### src/rtl/row_sync_arbiter.sv
// Row-level synchroniser shared by the cores of one row.
// Provides a registered round-robin grant of the shared row URAM with fill
// accounting, a drain handshake towards the VGA drain logic, a per-owner
// watchdog and a hardware barrier. The barrier runs independently of the
// arbiter.
//
// Handshake: i_core_req / o_core_grant is a level handshake. A core raises
// i_core_req and holds it. o_core_grant[i] rises one cycle after the core
// wins arbitration and stays high while the core keeps i_core_req high.
// The owner releases the URAM by dropping i_core_req, and the grant falls on
// the next cycle. Requests from other cores wait until the arbiter is back
// in IDLE. A grant held for GRANT_TIMEOUT cycles is revoked by the watchdog.
module row_sync_arbiter #(
  parameter int NUM_CORES      = 8,
  parameter int FILL_THRESHOLD = 4,
  parameter int GRANT_TIMEOUT  = 1024
) (
  input  logic                 clk,
  input  logic                 reset_n,
  input  logic [NUM_CORES-1:0] i_core_req,
  output logic [NUM_CORES-1:0] o_core_grant,
  output logic                 o_uram_full,
  input  logic                 i_uram_emptied,
  input  logic [NUM_CORES-1:0] i_core_active,
  input  logic [NUM_CORES-1:0] i_barrier_arrive,
  output logic                 o_barrier_release,
  output logic [NUM_CORES-1:0] o_timeout_err,
  output logic [1:0]           o_dbg_state
);

  localparam int IW = (NUM_CORES > 1) ? $clog2(NUM_CORES) : 1;
  localparam int FW = $clog2(FILL_THRESHOLD + 1);
  localparam int WW = $clog2(GRANT_TIMEOUT + 1);

  typedef enum logic [1:0] {
    ST_IDLE  = 2'd0,
    ST_GRANT = 2'd1,
    ST_DRAIN = 2'd2
  } state_t;

  state_t               state, state_nxt;
  logic [NUM_CORES-1:0] grant, grant_nxt;
  logic [NUM_CORES-1:0] err, err_nxt;
  logic [IW-1:0]        owner, owner_nxt;
  logic [IW-1:0]        rr_ptr, rr_nxt;
  logic [FW-1:0]        fill, fill_nxt;
  logic [WW-1:0]        wdog, wdog_nxt;

  logic [IW-1:0]        winner;
  logic                 found;
  int                   idx;
  logic                 owner_req;

  logic [NUM_CORES-1:0] arrive_flags;
  logic [NUM_CORES-1:0] arrive_all;
  logic                 barrier_hit;
  logic                 release_q;

  // Round-robin search: the first requester at or after rr_ptr, wrapping.
  always_comb begin
    winner = rr_ptr;
    found  = 1'b0;
    idx    = 0;
    for (int k = 0; k < NUM_CORES; k++) begin
      idx = int'(rr_ptr) + k;
      if (idx >= NUM_CORES) idx = idx - NUM_CORES;
      if (!found && i_core_req[IW'(idx)]) begin
        found  = 1'b1;
        winner = IW'(idx);
      end
    end
  end

  assign owner_req = i_core_req[owner];

  // Next-state and next-register logic for the arbiter FSM.
  always_comb begin
    state_nxt = state;
    grant_nxt = grant;
    owner_nxt = owner;
    rr_nxt    = rr_ptr;
    fill_nxt  = fill;
    wdog_nxt  = wdog;
    err_nxt   = err;
    case (state)
      ST_IDLE: begin
        // A full URAM takes precedence over any pending request.
        if (fill == FW'(FILL_THRESHOLD)) begin
          state_nxt = ST_DRAIN;
        end else if (found) begin
          state_nxt = ST_GRANT;
          grant_nxt = {{(NUM_CORES-1){1'b0}}, 1'b1} << winner;
          owner_nxt = winner;
          rr_nxt    = (winner == IW'(NUM_CORES - 1)) ? '0 : winner + 1'b1;
          wdog_nxt  = WW'(1);
        end
      end
      ST_GRANT: begin
        if (!owner_req) begin
          state_nxt = ST_IDLE;
          grant_nxt = '0;
          fill_nxt  = fill + 1'b1;
        end else if (wdog == WW'(GRANT_TIMEOUT)) begin
          // Revoked grants are not counted as completed URAM fills.
          state_nxt      = ST_IDLE;
          grant_nxt      = '0;
          err_nxt[owner] = 1'b1;
        end else begin
          wdog_nxt = wdog + 1'b1;
        end
      end
      ST_DRAIN: begin
        if (i_uram_emptied) begin
          state_nxt = ST_IDLE;
          fill_nxt  = '0;
        end
      end
      default: begin
        state_nxt = ST_IDLE;
        grant_nxt = '0;
      end
    endcase
  end

  // Arbiter state registers; reset drops the grant asynchronously.
  always_ff @(posedge clk or negedge reset_n) begin
    if (!reset_n) begin
      state  <= ST_IDLE;
      grant  <= '0;
      err    <= '0;
      owner  <= '0;
      rr_ptr <= '0;
      fill   <= '0;
      wdog   <= '0;
    end else begin
      state  <= state_nxt;
      grant  <= grant_nxt;
      err    <= err_nxt;
      owner  <= owner_nxt;
      rr_ptr <= rr_nxt;
      fill   <= fill_nxt;
      wdog   <= wdog_nxt;
    end
  end

  // Barrier completes when every active core has arrived, counting this cycle.
  assign arrive_all  = arrive_flags | i_barrier_arrive;
  assign barrier_hit = (i_core_active != '0) &&
                       ((arrive_all & i_core_active) == i_core_active);

  // Barrier flags accumulate arrivals and clear on the completing cycle.
  always_ff @(posedge clk or negedge reset_n) begin
    if (!reset_n) begin
      arrive_flags <= '0;
      release_q    <= 1'b0;
    end else begin
      release_q    <= barrier_hit;
      arrive_flags <= barrier_hit ? '0 : arrive_all;
    end
  end

  assign o_core_grant      = grant;
  assign o_uram_full       = (state == ST_DRAIN);
  assign o_barrier_release = release_q;
  assign o_timeout_err     = err;
  assign o_dbg_state       = state;

endmodule
### config.mk
export PLATFORM = asap7
export DESIGN_NAME = row_sync_arbiter
export DESIGN_NICKNAME = d
export VERILOG_FILES = /design/src/rtl/row_sync_arbiter.sv
export SDC_FILE = /design/constraint.sdc
export NUM_CORES = 1
export LEC_CHECK = 0
export BUFFER_PORTS_ARGS = -buffer_cell BUFx2_ASAP7_75t_R
export CORE_MARGIN = 1
export CORE_UTILIZATION = 59
export CORNER = TC
export CTS_BUF_LIST = BUFx16f_ASAP7_75t_R
export DETAILED_ROUTE_END_ITERATION = 8
export HOLD_SLACK_MARGIN = 3.0
export PLACE_DENSITY = 0.83
export SLEW_MARGIN = 20
export SYNTH_ARGS = -nofsm -noshare
export SYNTH_HDL_FRONTEND = slang
export SYNTH_SLANG_ARGS = --single-unit
### constraint.sdc
# times in ps, capacitances in fF
create_clock -name clk -period 510 [get_ports clk]
set_clock_uncertainty 15 [all_clocks]
set_input_delay 51 -clock clk [delete_from_list [all_inputs] [get_ports clk]]
set_output_delay 51 -clock clk [all_outputs]
set_load 5 [all_outputs]
==> out/results.tsv, run 1 <==
stage	metric	value	unit
floorplanning	Ports	47	
global_routing	All-Layer GR Usage	0.0924	
critical_path	setup slack, reg-to-reg	15	ps
timing	Slew Limit Fails	0	
floorplanning	Die H	10.9	um
clock_tree	deepest clock path buffer count	2	
critical_path	Arr. time, crit path	513	ps
critical_path	CP max FO	33	
cells_and_area	n_diodes	0	
cells_and_area	register area	17.8	um^2
cells_and_area	share of cells above drive strength 1	0.324	
clock_tree	# hold bufs at CTS	0	
critical_path	critical path class	flop to flop	
logic_synthesis	most used flip-flop cell after synthesis	DFFASRHQNx1	
clock_tree	clock latency on the worst-skew pair	40	ps
route	total number of vias	3641	
timing	min Tclk post-route	495	ps
flow_run	number of max-cap violations	0	
route	Iteration-0 DRC Markers	77	
logic_synthesis	Cell variety after synth	37	
timing	endpoints failing setup	0	
route	final antenna-violating net count	0	
route	Top Metal Used	M5	
global_routing	largest net degree at the start of global routing	48	
clock_tree	Root Driver	BUFx16f	
route	DRC	0	
global_routing	vias in the first global route	3381	
worst_hold_path	worst hold path class	input port to flop	
floorplanning	Initial Utilization	0.612	
clock_tree	setup bufs post-CTS	0	
cells_and_area	nets	475	
cells_and_area	commonest non-fill, non-tap cell in the layout	INVx1	
route	routed vias/inst	7.11	
cells_and_area	Fillers	435	
cells_and_area	Layout Area Growth over Synthesis	17.6	%
timing	Final Hold Violating Endpoints	0	
timing	unrepaired setup endpoints after global routing	no	
floorplanning	die area	120	um^2
cells_and_area	most frequent cells in the layout	INVx1, DFFASRHQNx1, TIEHIx1	
clock_tree	clock transition at the registers of the reported paths	11	ps
timing	slack of the critical path	15.3	ps
cells_and_area	Final Instance Count excl. Fillers	512	
placement	Port Buffers	46	
pwr	P per Cell Area	15900	nW/um^2
route	WL M4	76	um
outcome	status	complete, no violations	
logic_synthesis	post-synthesis sequential area ratio	0.378	
floorplanning	Core Footprint	77.0	um^2
logic_synthesis	Post-Syn Area per Cell	0.133	um^2
critical_path	required time of the critical path	529	ps
logic_synthesis	asr flop ratio synth	1.00	
timing	Fmax	2.02	GHz
global_routing	gr ovfl total	0	
clock_tree	CTS tree	built	
critical_path	crit path to	wdog[3]	
placement	post-place setup slack	25.3	ps
logic_synthesis	Syn. warnings	1	
clock_tree	clock sink total	47	
timing	period utilization	0.970	
timing	slew margin rel.	0.336	
logic_synthesis	FF+latch count, synth	47	
pwr	Max VDD drop	5.28	mV
logic_synthesis	mapped cell area	47.1	um^2
clock_tree	H-tree levels	2	
placement	Routability Congestion	0.561	
critical_path	CP endpoint kind	flop	
logic_synthesis	Gate Count Post-Synth	355	
placement	Inst Count DP	505	
route	DRT Pass-1 Iters	4	
floorplanning	# rows	32	
timing	Worst-Margin Slew	213	ps
pwr	total power	0.883	mW
route	M2 Wirelength	280	um
critical_path	Worst Setup SP	rr_ptr[1]	
timing	total negative slack	0	ps
floorplanning	Die Wd	10.9	um
critical_path	FF-to-FF End	wdog[3]	
critical_path	RR Startpoint	rr_ptr[1]	
route	WL final	906	um
clock_tree	Resized cells post-CTS	0	
route	mean routed wirelength per cell	1.77	um
pwr	leak pwr	38.9	nW
critical_path	CP Launch Type	flop	
global_routing	first-pass GRT wire length	1.48	mm
placement	post-DP HPWL	720	um
critical_path	Reg2Reg Depth	12	
cells_and_area	area of the multi-input gates	25.5	um^2
clock_tree	CTS buffer count	5	
route	DR WL M3	516	um
==> stage by stage <==
step	hold WS, ps	utilization	area, um^2
after global placement	40.0	0.698	53.7
after CTS	16.8	0.720	55.4
after floorplan	14.8	-	49.1
after global routing	17.5	0.720	55.4
after detailed placement	40.5	0.698	53.7
final	17.2	0.720	55.4
==> routing by layer <==
layer | vias up | track usage
M5 | 0 | 0.0273
M7 | - | 0
M4 | 41 | 0.0206
M6 | 0 | 0
M3 | 236 | 0.218
M2 | 1983 | 0.178
M1 | 1381 | -
==> kinds of logic (layout without fill, tap and decap cells) <==
family                 Yosys count  in the layout  synth area share
AO/OA/AOI/OAI                   99             99             0.246
XOR/XNOR                        14             14            0.0479
buffers and inverters           68            115            0.0792
flip-flops                      47             47             0.378
other                            1             47          0.000928
AND/OR/NAND/NOR                126            126             0.248
==> worst min-delay path by stage <==
stage | startpoint | depth (start not counted) | end
after detailed placement | o_timeout_err[6] | 1 | o_timeout_err[6]
after global routing | i_barrier_arrive[2] | 3 | arrive_flags[2]
after CTS | i_barrier_arrive[2] | 3 | arrive_flags[2]
after global placement | o_timeout_err[3] | 1 | o_timeout_err[3]
final | i_barrier_arrive[2] | 3 | arrive_flags[2]
after floorplan | reset_n | 0 | arrive_flags[0]
==> worst max-delay path: stages, from the launching register on <==
cell         delay, ps
DFFASRHQNx1         70
BUFx6f              38
OR2x2               38
XNOR2x2             35
OR3x1               25
AND4x2              49
AND4x2              47
AO221x1             41
BUFx3               30
OR3x1               24
OR2x2               23
NAND2x1              9
OA211x2             35
==> flip-flops by register name, summed over array words and instances, names as in the netlist <==
register,cells
rr_ptr,3
owner,3
fill,3
wdog,11
o_timeout_err,8
o_dbg_state,2
arrive_flags,8
o_core_grant,8
o_barrier_release,1
==> synth_stat cells, types with 11 or more instances <==
master / number / area share
AND2x2: 17 / 0.032
NOR2x1: 11 / 0.020
OA211x2: 23 / 0.057
OAI21x1: 12 / 0.030
INVx1: 54 / 0.050
OR3x1: 29 / 0.054
AOI21x1: 13 / 0.032
NAND2x1: 29 / 0.054
AO21x1: 15 / 0.028
OA21x2: 11 / 0.024
DFFASRHQNx1: 47 / 0.38
==> area by class of cell <==
class                           instances  area share
Multi-Input combinational cell        239       0.461
Tie cell                               47      0.0371
Sequential cell                        47       0.321
Inverter                               56      0.0447
Tap cell                               64      0.0337
Timing Repair Buffer                   52      0.0710
Clock inverter                          2     0.00210
Clock buffer                            5      0.0289
==> power by group <==
| group | switching, mW | internal, mW | leakage (nW) | total (mW) |
|---|---|---|---|---|
| clock | 0.0400 | 0.0687 | 2.66 | 0.109 |
| sequential | 0.0313 | 0.141 | 8.06 | 0.172 |
| combinational | 0.332 | 0.270 | 28.2 | 0.602 |
| total | 0.403 | 0.479 | 38.9 | 0.883 |
Note: power is estimated with default switching activity, not from simulation.
==> inputs of run 2 (changes only) <==
- clock period: 510 -> 530 ps (I/O delays scaled with it)
==> out/results.tsv, run 2 (synthesized netlist as in run 1, its figures left out) <==
stage	metric	value	unit	change
outcome	status	complete, no violations		
clock_tree	clock sink total	47		unchanged
clock_tree	CTS buffer count	5		unchanged
pwr	Max VDD drop	5.23	mV	-1.0%
placement	post-place setup slack	31.7	ps	+6.38 ps
global_routing	All-Layer GR Usage	0.0908		-0.00159
floorplanning	Die H	10.9	um	unchanged
critical_path	critical path class	flop to flop		
clock_tree	clock transition at the registers of the reported paths	11	ps	about the same
pwr	P per Cell Area	15300	nW/um^2	-4.0%
cells_and_area	Fillers	401		-7.8%
pwr	leak pwr	38.7	nW	-0.55%
clock_tree	Resized cells post-CTS	0		unchanged
cells_and_area	share of cells above drive strength 1	0.321		-0.00303
route	DRC	0		unchanged
placement	Routability Congestion	0.562		+0.30%
route	total number of vias	3579		-1.7%
clock_tree	CTS tree	built		
route	mean routed wirelength per cell	1.73	um	-2.5%
global_routing	gr ovfl total	0		unchanged
floorplanning	Core Footprint	77.0	um^2	unchanged
critical_path	Arr. time, crit path	510	ps	-3 ps
worst_hold_path	worst hold path class	input port to flop		
cells_and_area	Layout Area Growth over Synthesis	17.2	%	
cells_and_area	register area	17.8	um^2	unchanged
timing	Final Hold Violating Endpoints	0		unchanged
critical_path	CP Launch Type	flop		
global_routing	vias in the first global route	3343		-1.1%
route	final antenna-violating net count	0		unchanged
route	WL final	880	um	-2.9%
timing	Slew Limit Fails	0		unchanged
timing	unrepaired setup endpoints after global routing	no		
global_routing	largest net degree at the start of global routing	48		unchanged
flow_run	number of max-cap violations	0		unchanged
cells_and_area	final design area excluding fillers	55.2	um^2	-0.32%
timing	total negative slack	0	ps	unchanged
clock_tree	H-tree levels	2		unchanged
cells_and_area	area of the multi-input gates	25.5	um^2	unchanged
cells_and_area	nets	473		-0.42%
cells_and_area	max reg flops	11		unchanged
route	routed vias/inst	7.02		-1.3%
cells_and_area	n_diodes	0		unchanged
cells_and_area	Final Instance Count excl. Fillers	510		-0.39%
placement	Port Buffers	46		unchanged
clock_tree	clock latency on the worst-skew pair	40	ps	about the same
global_routing	first-pass GRT wire length	1.47	mm	-0.47%
floorplanning	die area	120	um^2	unchanged
timing	hold_ws	19.1	ps	+1.91 ps
clock_tree	deepest clock path buffer count	2		unchanged
critical_path	required time of the critical path	536	ps	+8 ps
timing	endpoints failing setup	0		unchanged
timing	slack of the critical path	25.8	ps	+10.5 ps
clock_tree	Root Driver	BUFx16f		
clock_tree	setup bufs post-CTS	0		unchanged
timing	Fmax	1.98	GHz	-1.9%
cells_and_area	Layout Utilization	0.718		-0.00227
pwr	total power	0.845	mW	-4.3%
floorplanning	Ports	47		unchanged
cells_and_area	most frequent cells in the layout	INVx1, DFFASRHQNx1, TIEHIx1		
critical_path	CP max FO	13		-61%
timing	slew margin rel.	0.344		+0.00847
route	Iteration-0 DRC Markers	90		+17%
placement	dpl cell area	53.5	um^2	-0.33%
floorplanning	Die Wd	10.9	um	unchanged
timing	period utilization	0.951		-0.0187
placement	post-DP HPWL	695	um	-3.5%
timing	min Tclk post-route	504	ps	+9.47 ps
floorplanning	Initial Utilization	0.612		unchanged
cells_and_area	Reg with most FFs	wdog		
placement	Inst Count DP	503		-0.40%
cells_and_area	commonest non-fill, non-tap cell in the layout	INVx1		
route	DRT Pass-1 Iters	3		-1
timing	Worst-Margin Slew	210	ps	-2.71 ps
floorplanning	# rows	32		unchanged
clock_tree	# hold bufs at CTS	0		unchanged
critical_path	CP endpoint kind	flop		
==> run 2: changes by cell type in the layout (fill, tap and decap cells not counted) <==
| cell | change |
|---|---|
| BUFx3 | -2 |
==> run 2: power breakdown <==
part,internal [mW],total (mW),switching (mW)
Clock,0.0661,0.104,0.0381
Combinational,0.257,0.574,0.317
Sequential,0.136,0.167,0.0311
Total,0.458,0.845,0.386
==> run 2: cell type report <==
class | instances | share of cell area
multi-input combinational | 239 | 0.462
sequential | 47 | 0.323
timing repair buffer | 50 | 0.0681
inverter | 56 | 0.0449
tie | 47 | 0.0372
tap | 64 | 0.0338
clock buffer | 5 | 0.0290
clock inverter | 2 | 0.00211
==> run 2: path summary, 6_finish.rpt <==
| kind | startpoint | endpoint | slack (ps) | cells after the start |
|---|---|---|---|---|
| min in group asynchronous | reset_n | arrive_flags[6] | 35 | 1 |
| worst max register to register | rr_ptr[0] | wdog[3] | 26 | 11 |
| worst min-delay path | i_barrier_arrive[2] | arrive_flags[2] | 19 | 3 |
| worst max-delay path | rr_ptr[0] | wdog[3] | 26 | 11 |
| max in group asynchronous | reset_n | o_core_grant[0] | 420 | 1 |
| worst min register to register | o_timeout_err[2] | o_timeout_err[2] | 39 | 1 |
==> run 2: critical path, stage by stage, from the launching register on <==
cell and delay, ps:
DFFASRHQNx1 93, INVx2 39, OA211x2 55, OA33x2 42, OA211x2 43, AND4x2 27, AO221x1 35, BUFx3 29
OR3x1 36, OR2x2 28, NAND2x1 11, OA211x2 29
==> run 2: layer usage <==
| layer | global-route usage | wire [um] | share of wire | vias up |
|---|---|---|---|---|
| M2 | 0.181 | 281 | 0.32 | 1946 |
| M6 | 0 | 0 | 0 | 0 |
| M1 | - | - | - | 1376 |
| M3 | 0.210 | 495 | 0.56 | 215 |
| M7 | 0 | 0 | 0 | - |
| M5 | 0.0273 | 34 | 0.039 | 0 |
| M4 | 0.0179 | 68 | 0.077 | 42 |
==> inputs of run 3 (changes only) <==
- CORE_UTILIZATION: 59 -> 45
- PLACE_DENSITY: 0.83 -> 0.67
- SLEW_MARGIN: 20 -> unset
==> out/results.tsv, run 3 (synthesized netlist as in run 1, its figures left out) <==
stage	metric	value	unit	change
global_routing	gr ovfl total	0		unchanged
pwr	Max VDD drop	8.68	mV	+66%
critical_path	Max stage delay on crit path	65	ps	-28 ps
clock_tree	clock latency on the worst-skew pair	40	ps	about the same
outcome	status	complete, no violations		
placement	post-DP HPWL	709	um	+2.1%
cells_and_area	Layout Area Growth over Synthesis	17.9	%	
clock_tree	H-tree levels	2		unchanged
clock_tree	CTS buffer count	5		unchanged
flow_run	number of max-cap violations	0		unchanged
cells_and_area	Final Instance Count excl. Fillers	521		+2.2%
worst_hold_path	worst hold path class	input port to flop		
cells_and_area	nets	473		unchanged
timing	Slew Limit Fails	0		unchanged
floorplanning	die area	150	um^2	+25%
worst_hold_path	Hold Path Stages	3		unchanged
global_routing	first-pass GRT wire length	1.50	mm	+2.5%
floorplanning	Die H	12.2	um	+12%
global_routing	All-Layer GR Usage	0.0751		-0.0157
critical_path	required time of the critical path	537	ps	about the same
worst_hold_path	HP Start	i_barrier_arrive[5]		
floorplanning	Ports	47		unchanged
clock_tree	clock sink total	47		unchanged
route	DRC	0		unchanged
critical_path	critical path class	flop to flop		
timing	endpoints failing setup	0		unchanged
pwr	P per Cell Area	15200	nW/um^2	-0.50%
pwr	leak pwr	38.7	nW	about the same
placement	Routability Congestion	0.526		-6.6%
critical_path	Largest delay share family, worst path	simple AND/OR/NAND/NOR gates		
critical_path	CP Buf/Inv Count	2		unchanged
route	final antenna-violating net count	0		unchanged
timing	total negative slack	0	ps	unchanged
cells_and_area	Fillers	585		+46%
critical_path	RR Startpoint	rr_ptr[1]		
critical_path	setup slack, reg-to-reg	28	ps	+2 ps
clock_tree	deepest clock path buffer count	2		unchanged
clock_tree	clock transition at the registers of the reported paths	11	ps	about the same
critical_path	FF-to-FF End	wdog[6]		
worst_hold_path	Worst Hold End	arrive_flags[5]		
critical_path	Reg2Reg Depth	12		+1
clock_tree	# hold bufs at CTS	0		unchanged
clock_tree	Root Driver	BUFx16f		
timing	Final Hold Violating Endpoints	0		unchanged
critical_path	CP Launch Type	flop		
global_routing	vias in the first global route	3410		+2.0%
floorplanning	# rows	37		+16%
global_routing	largest net degree at the start of global routing	48		unchanged
cells_and_area	max reg flops	11		unchanged
placement	Port Buffers	46		unchanged
critical_path	CP max FO	37		+24
route	total number of vias	3557		-0.61%
timing	unrepaired setup endpoints after global routing	no		
cells_and_area	n_diodes	0		unchanged
critical_path	Arr. time, crit path	509	ps	about the same
critical_path	critical path's slowest cell	DFFASRHQNx1		
clock_tree	CTS tree	built		
timing	Worst-Margin Slew	203	ps	-7.19 ps
critical_path	cells along the critical path	BUFx6f, OR2x2, XNOR2x2, OR3x1, AND4x2, AND4x2, AO221x1, BUFx3, OR3x1, NOR2x1, XNOR2x2, AND2x2		
timing	Fmax	1.99	GHz	+0.45%
cells_and_area	most frequent cells in the layout	INVx1, DFFASRHQNx1, TIEHIx1		
cells_and_area	Reg with most FFs	wdog		
cells_and_area	commonest non-fill, non-tap cell in the layout	INVx1		
route	WL final	902	um	+2.5%
cells_and_area	share of cells above drive strength 1	0.320		-0.000717
timing	period utilization	0.947		-0.00431
route	mean routed wirelength per cell	1.73	um	+0.34%
floorplanning	Die Wd	12.2	um	+12%
floorplanning	Core Footprint	102	um^2	+32%
clock_tree	setup bufs post-CTS	0		unchanged
route	DRT Pass-1 Iters	2		-1
timing	slew margin rel.	0.367		+0.0225
route	Iteration-0 DRC Markers	111		+23%
clock_tree	Resized cells post-CTS	0		unchanged
floorplanning	Initial Utilization	0.462		-0.150
route	routed vias/inst	6.83		-2.7%
timing	min Tclk post-route	502	ps	-2.28 ps
critical_path	CP endpoint kind	flop		
placement	Inst Count DP	513		+2.0%
==> run 3: metrics by stage <==
| stage | hold slack [ps] | setup WS [ps] | total power, mW | cell area (um^2) | util |
|---|---|---|---|---|---|
| 2_1_floorplan | 16.8 | 59.6 | 0.687 | 49.1 | - |
| 3_3_place_gp | 40.2 | 41.6 | 0.735 | 53.8 | 0.528 |
| 3_5_place_dp | 40.5 | 36.4 | 0.738 | 53.8 | 0.528 |
| 4_1_cts | 18.2 | 33.9 | 0.845 | 55.6 | 0.545 |
| 5_1_grt | 18.9 | 15.6 | 0.879 | 55.6 | 0.545 |
| 6_report | 18.6 | 28.1 | 0.846 | 55.6 | 0.545 |
==> run 3: worst max path at each step <==
stage,endpoint,cells past startpoint,slack (ps),from
2_1_floorplan,wdog[10],11,60,rr_ptr[0]
3_3_place_gp,wdog[6],12,42,rr_ptr[1]
3_5_place_dp,wdog[6],12,36,rr_ptr[1]
4_1_cts,wdog[6],12,34,rr_ptr[1]
5_1_grt,wdog[6],12,16,rr_ptr[1]
6_report,wdog[6],12,28,rr_ptr[1]
==> run 3: metal layers <==
layer / vias up / GRT usage / wire [um]
M5: 0 / 0.0268 / 42
M3: 182 / 0.172 / 490
M2: 1948 / 0.147 / 311
M6: 0 / 0 / 0
M4: 49 / 0.0163 / 57
M7: - / 0 / 0
M1: 1378 / - / -
==> run 3: area by class of cell <==
type,instances,area (um^2),area share
multi-input cells,239,25.5,0.460
flip-flops and latches,47,17.8,0.321
repair buffers,50,3.76,0.0677
inverters,56,2.48,0.0446
well taps,74,2.16,0.0388
tie cells,47,2.06,0.0370
clock buffers,5,1.60,0.0289
clock inverters,3,0.160,0.00289
==> run 3: worst register-to-register path: cells and delay by family, from the launching register on <==
kind / cells / stage delay, ps
AO/OA/AOI/OAI: 1 / 39
flip-flops: 1 / 65
XOR/XNOR: 2 / 66
buffers and inverters: 2 / 68
AND/OR/NAND/NOR: 7 / 231
==> run 3: report_power, final <==
group	leakage (nW)	internal (mW)	switching (mW)
Combinational	28.0	0.257	0.320
Clock	2.69	0.0664	0.0386
Sequential	8.06	0.136	0.0281
Total	38.7	0.459	0.387
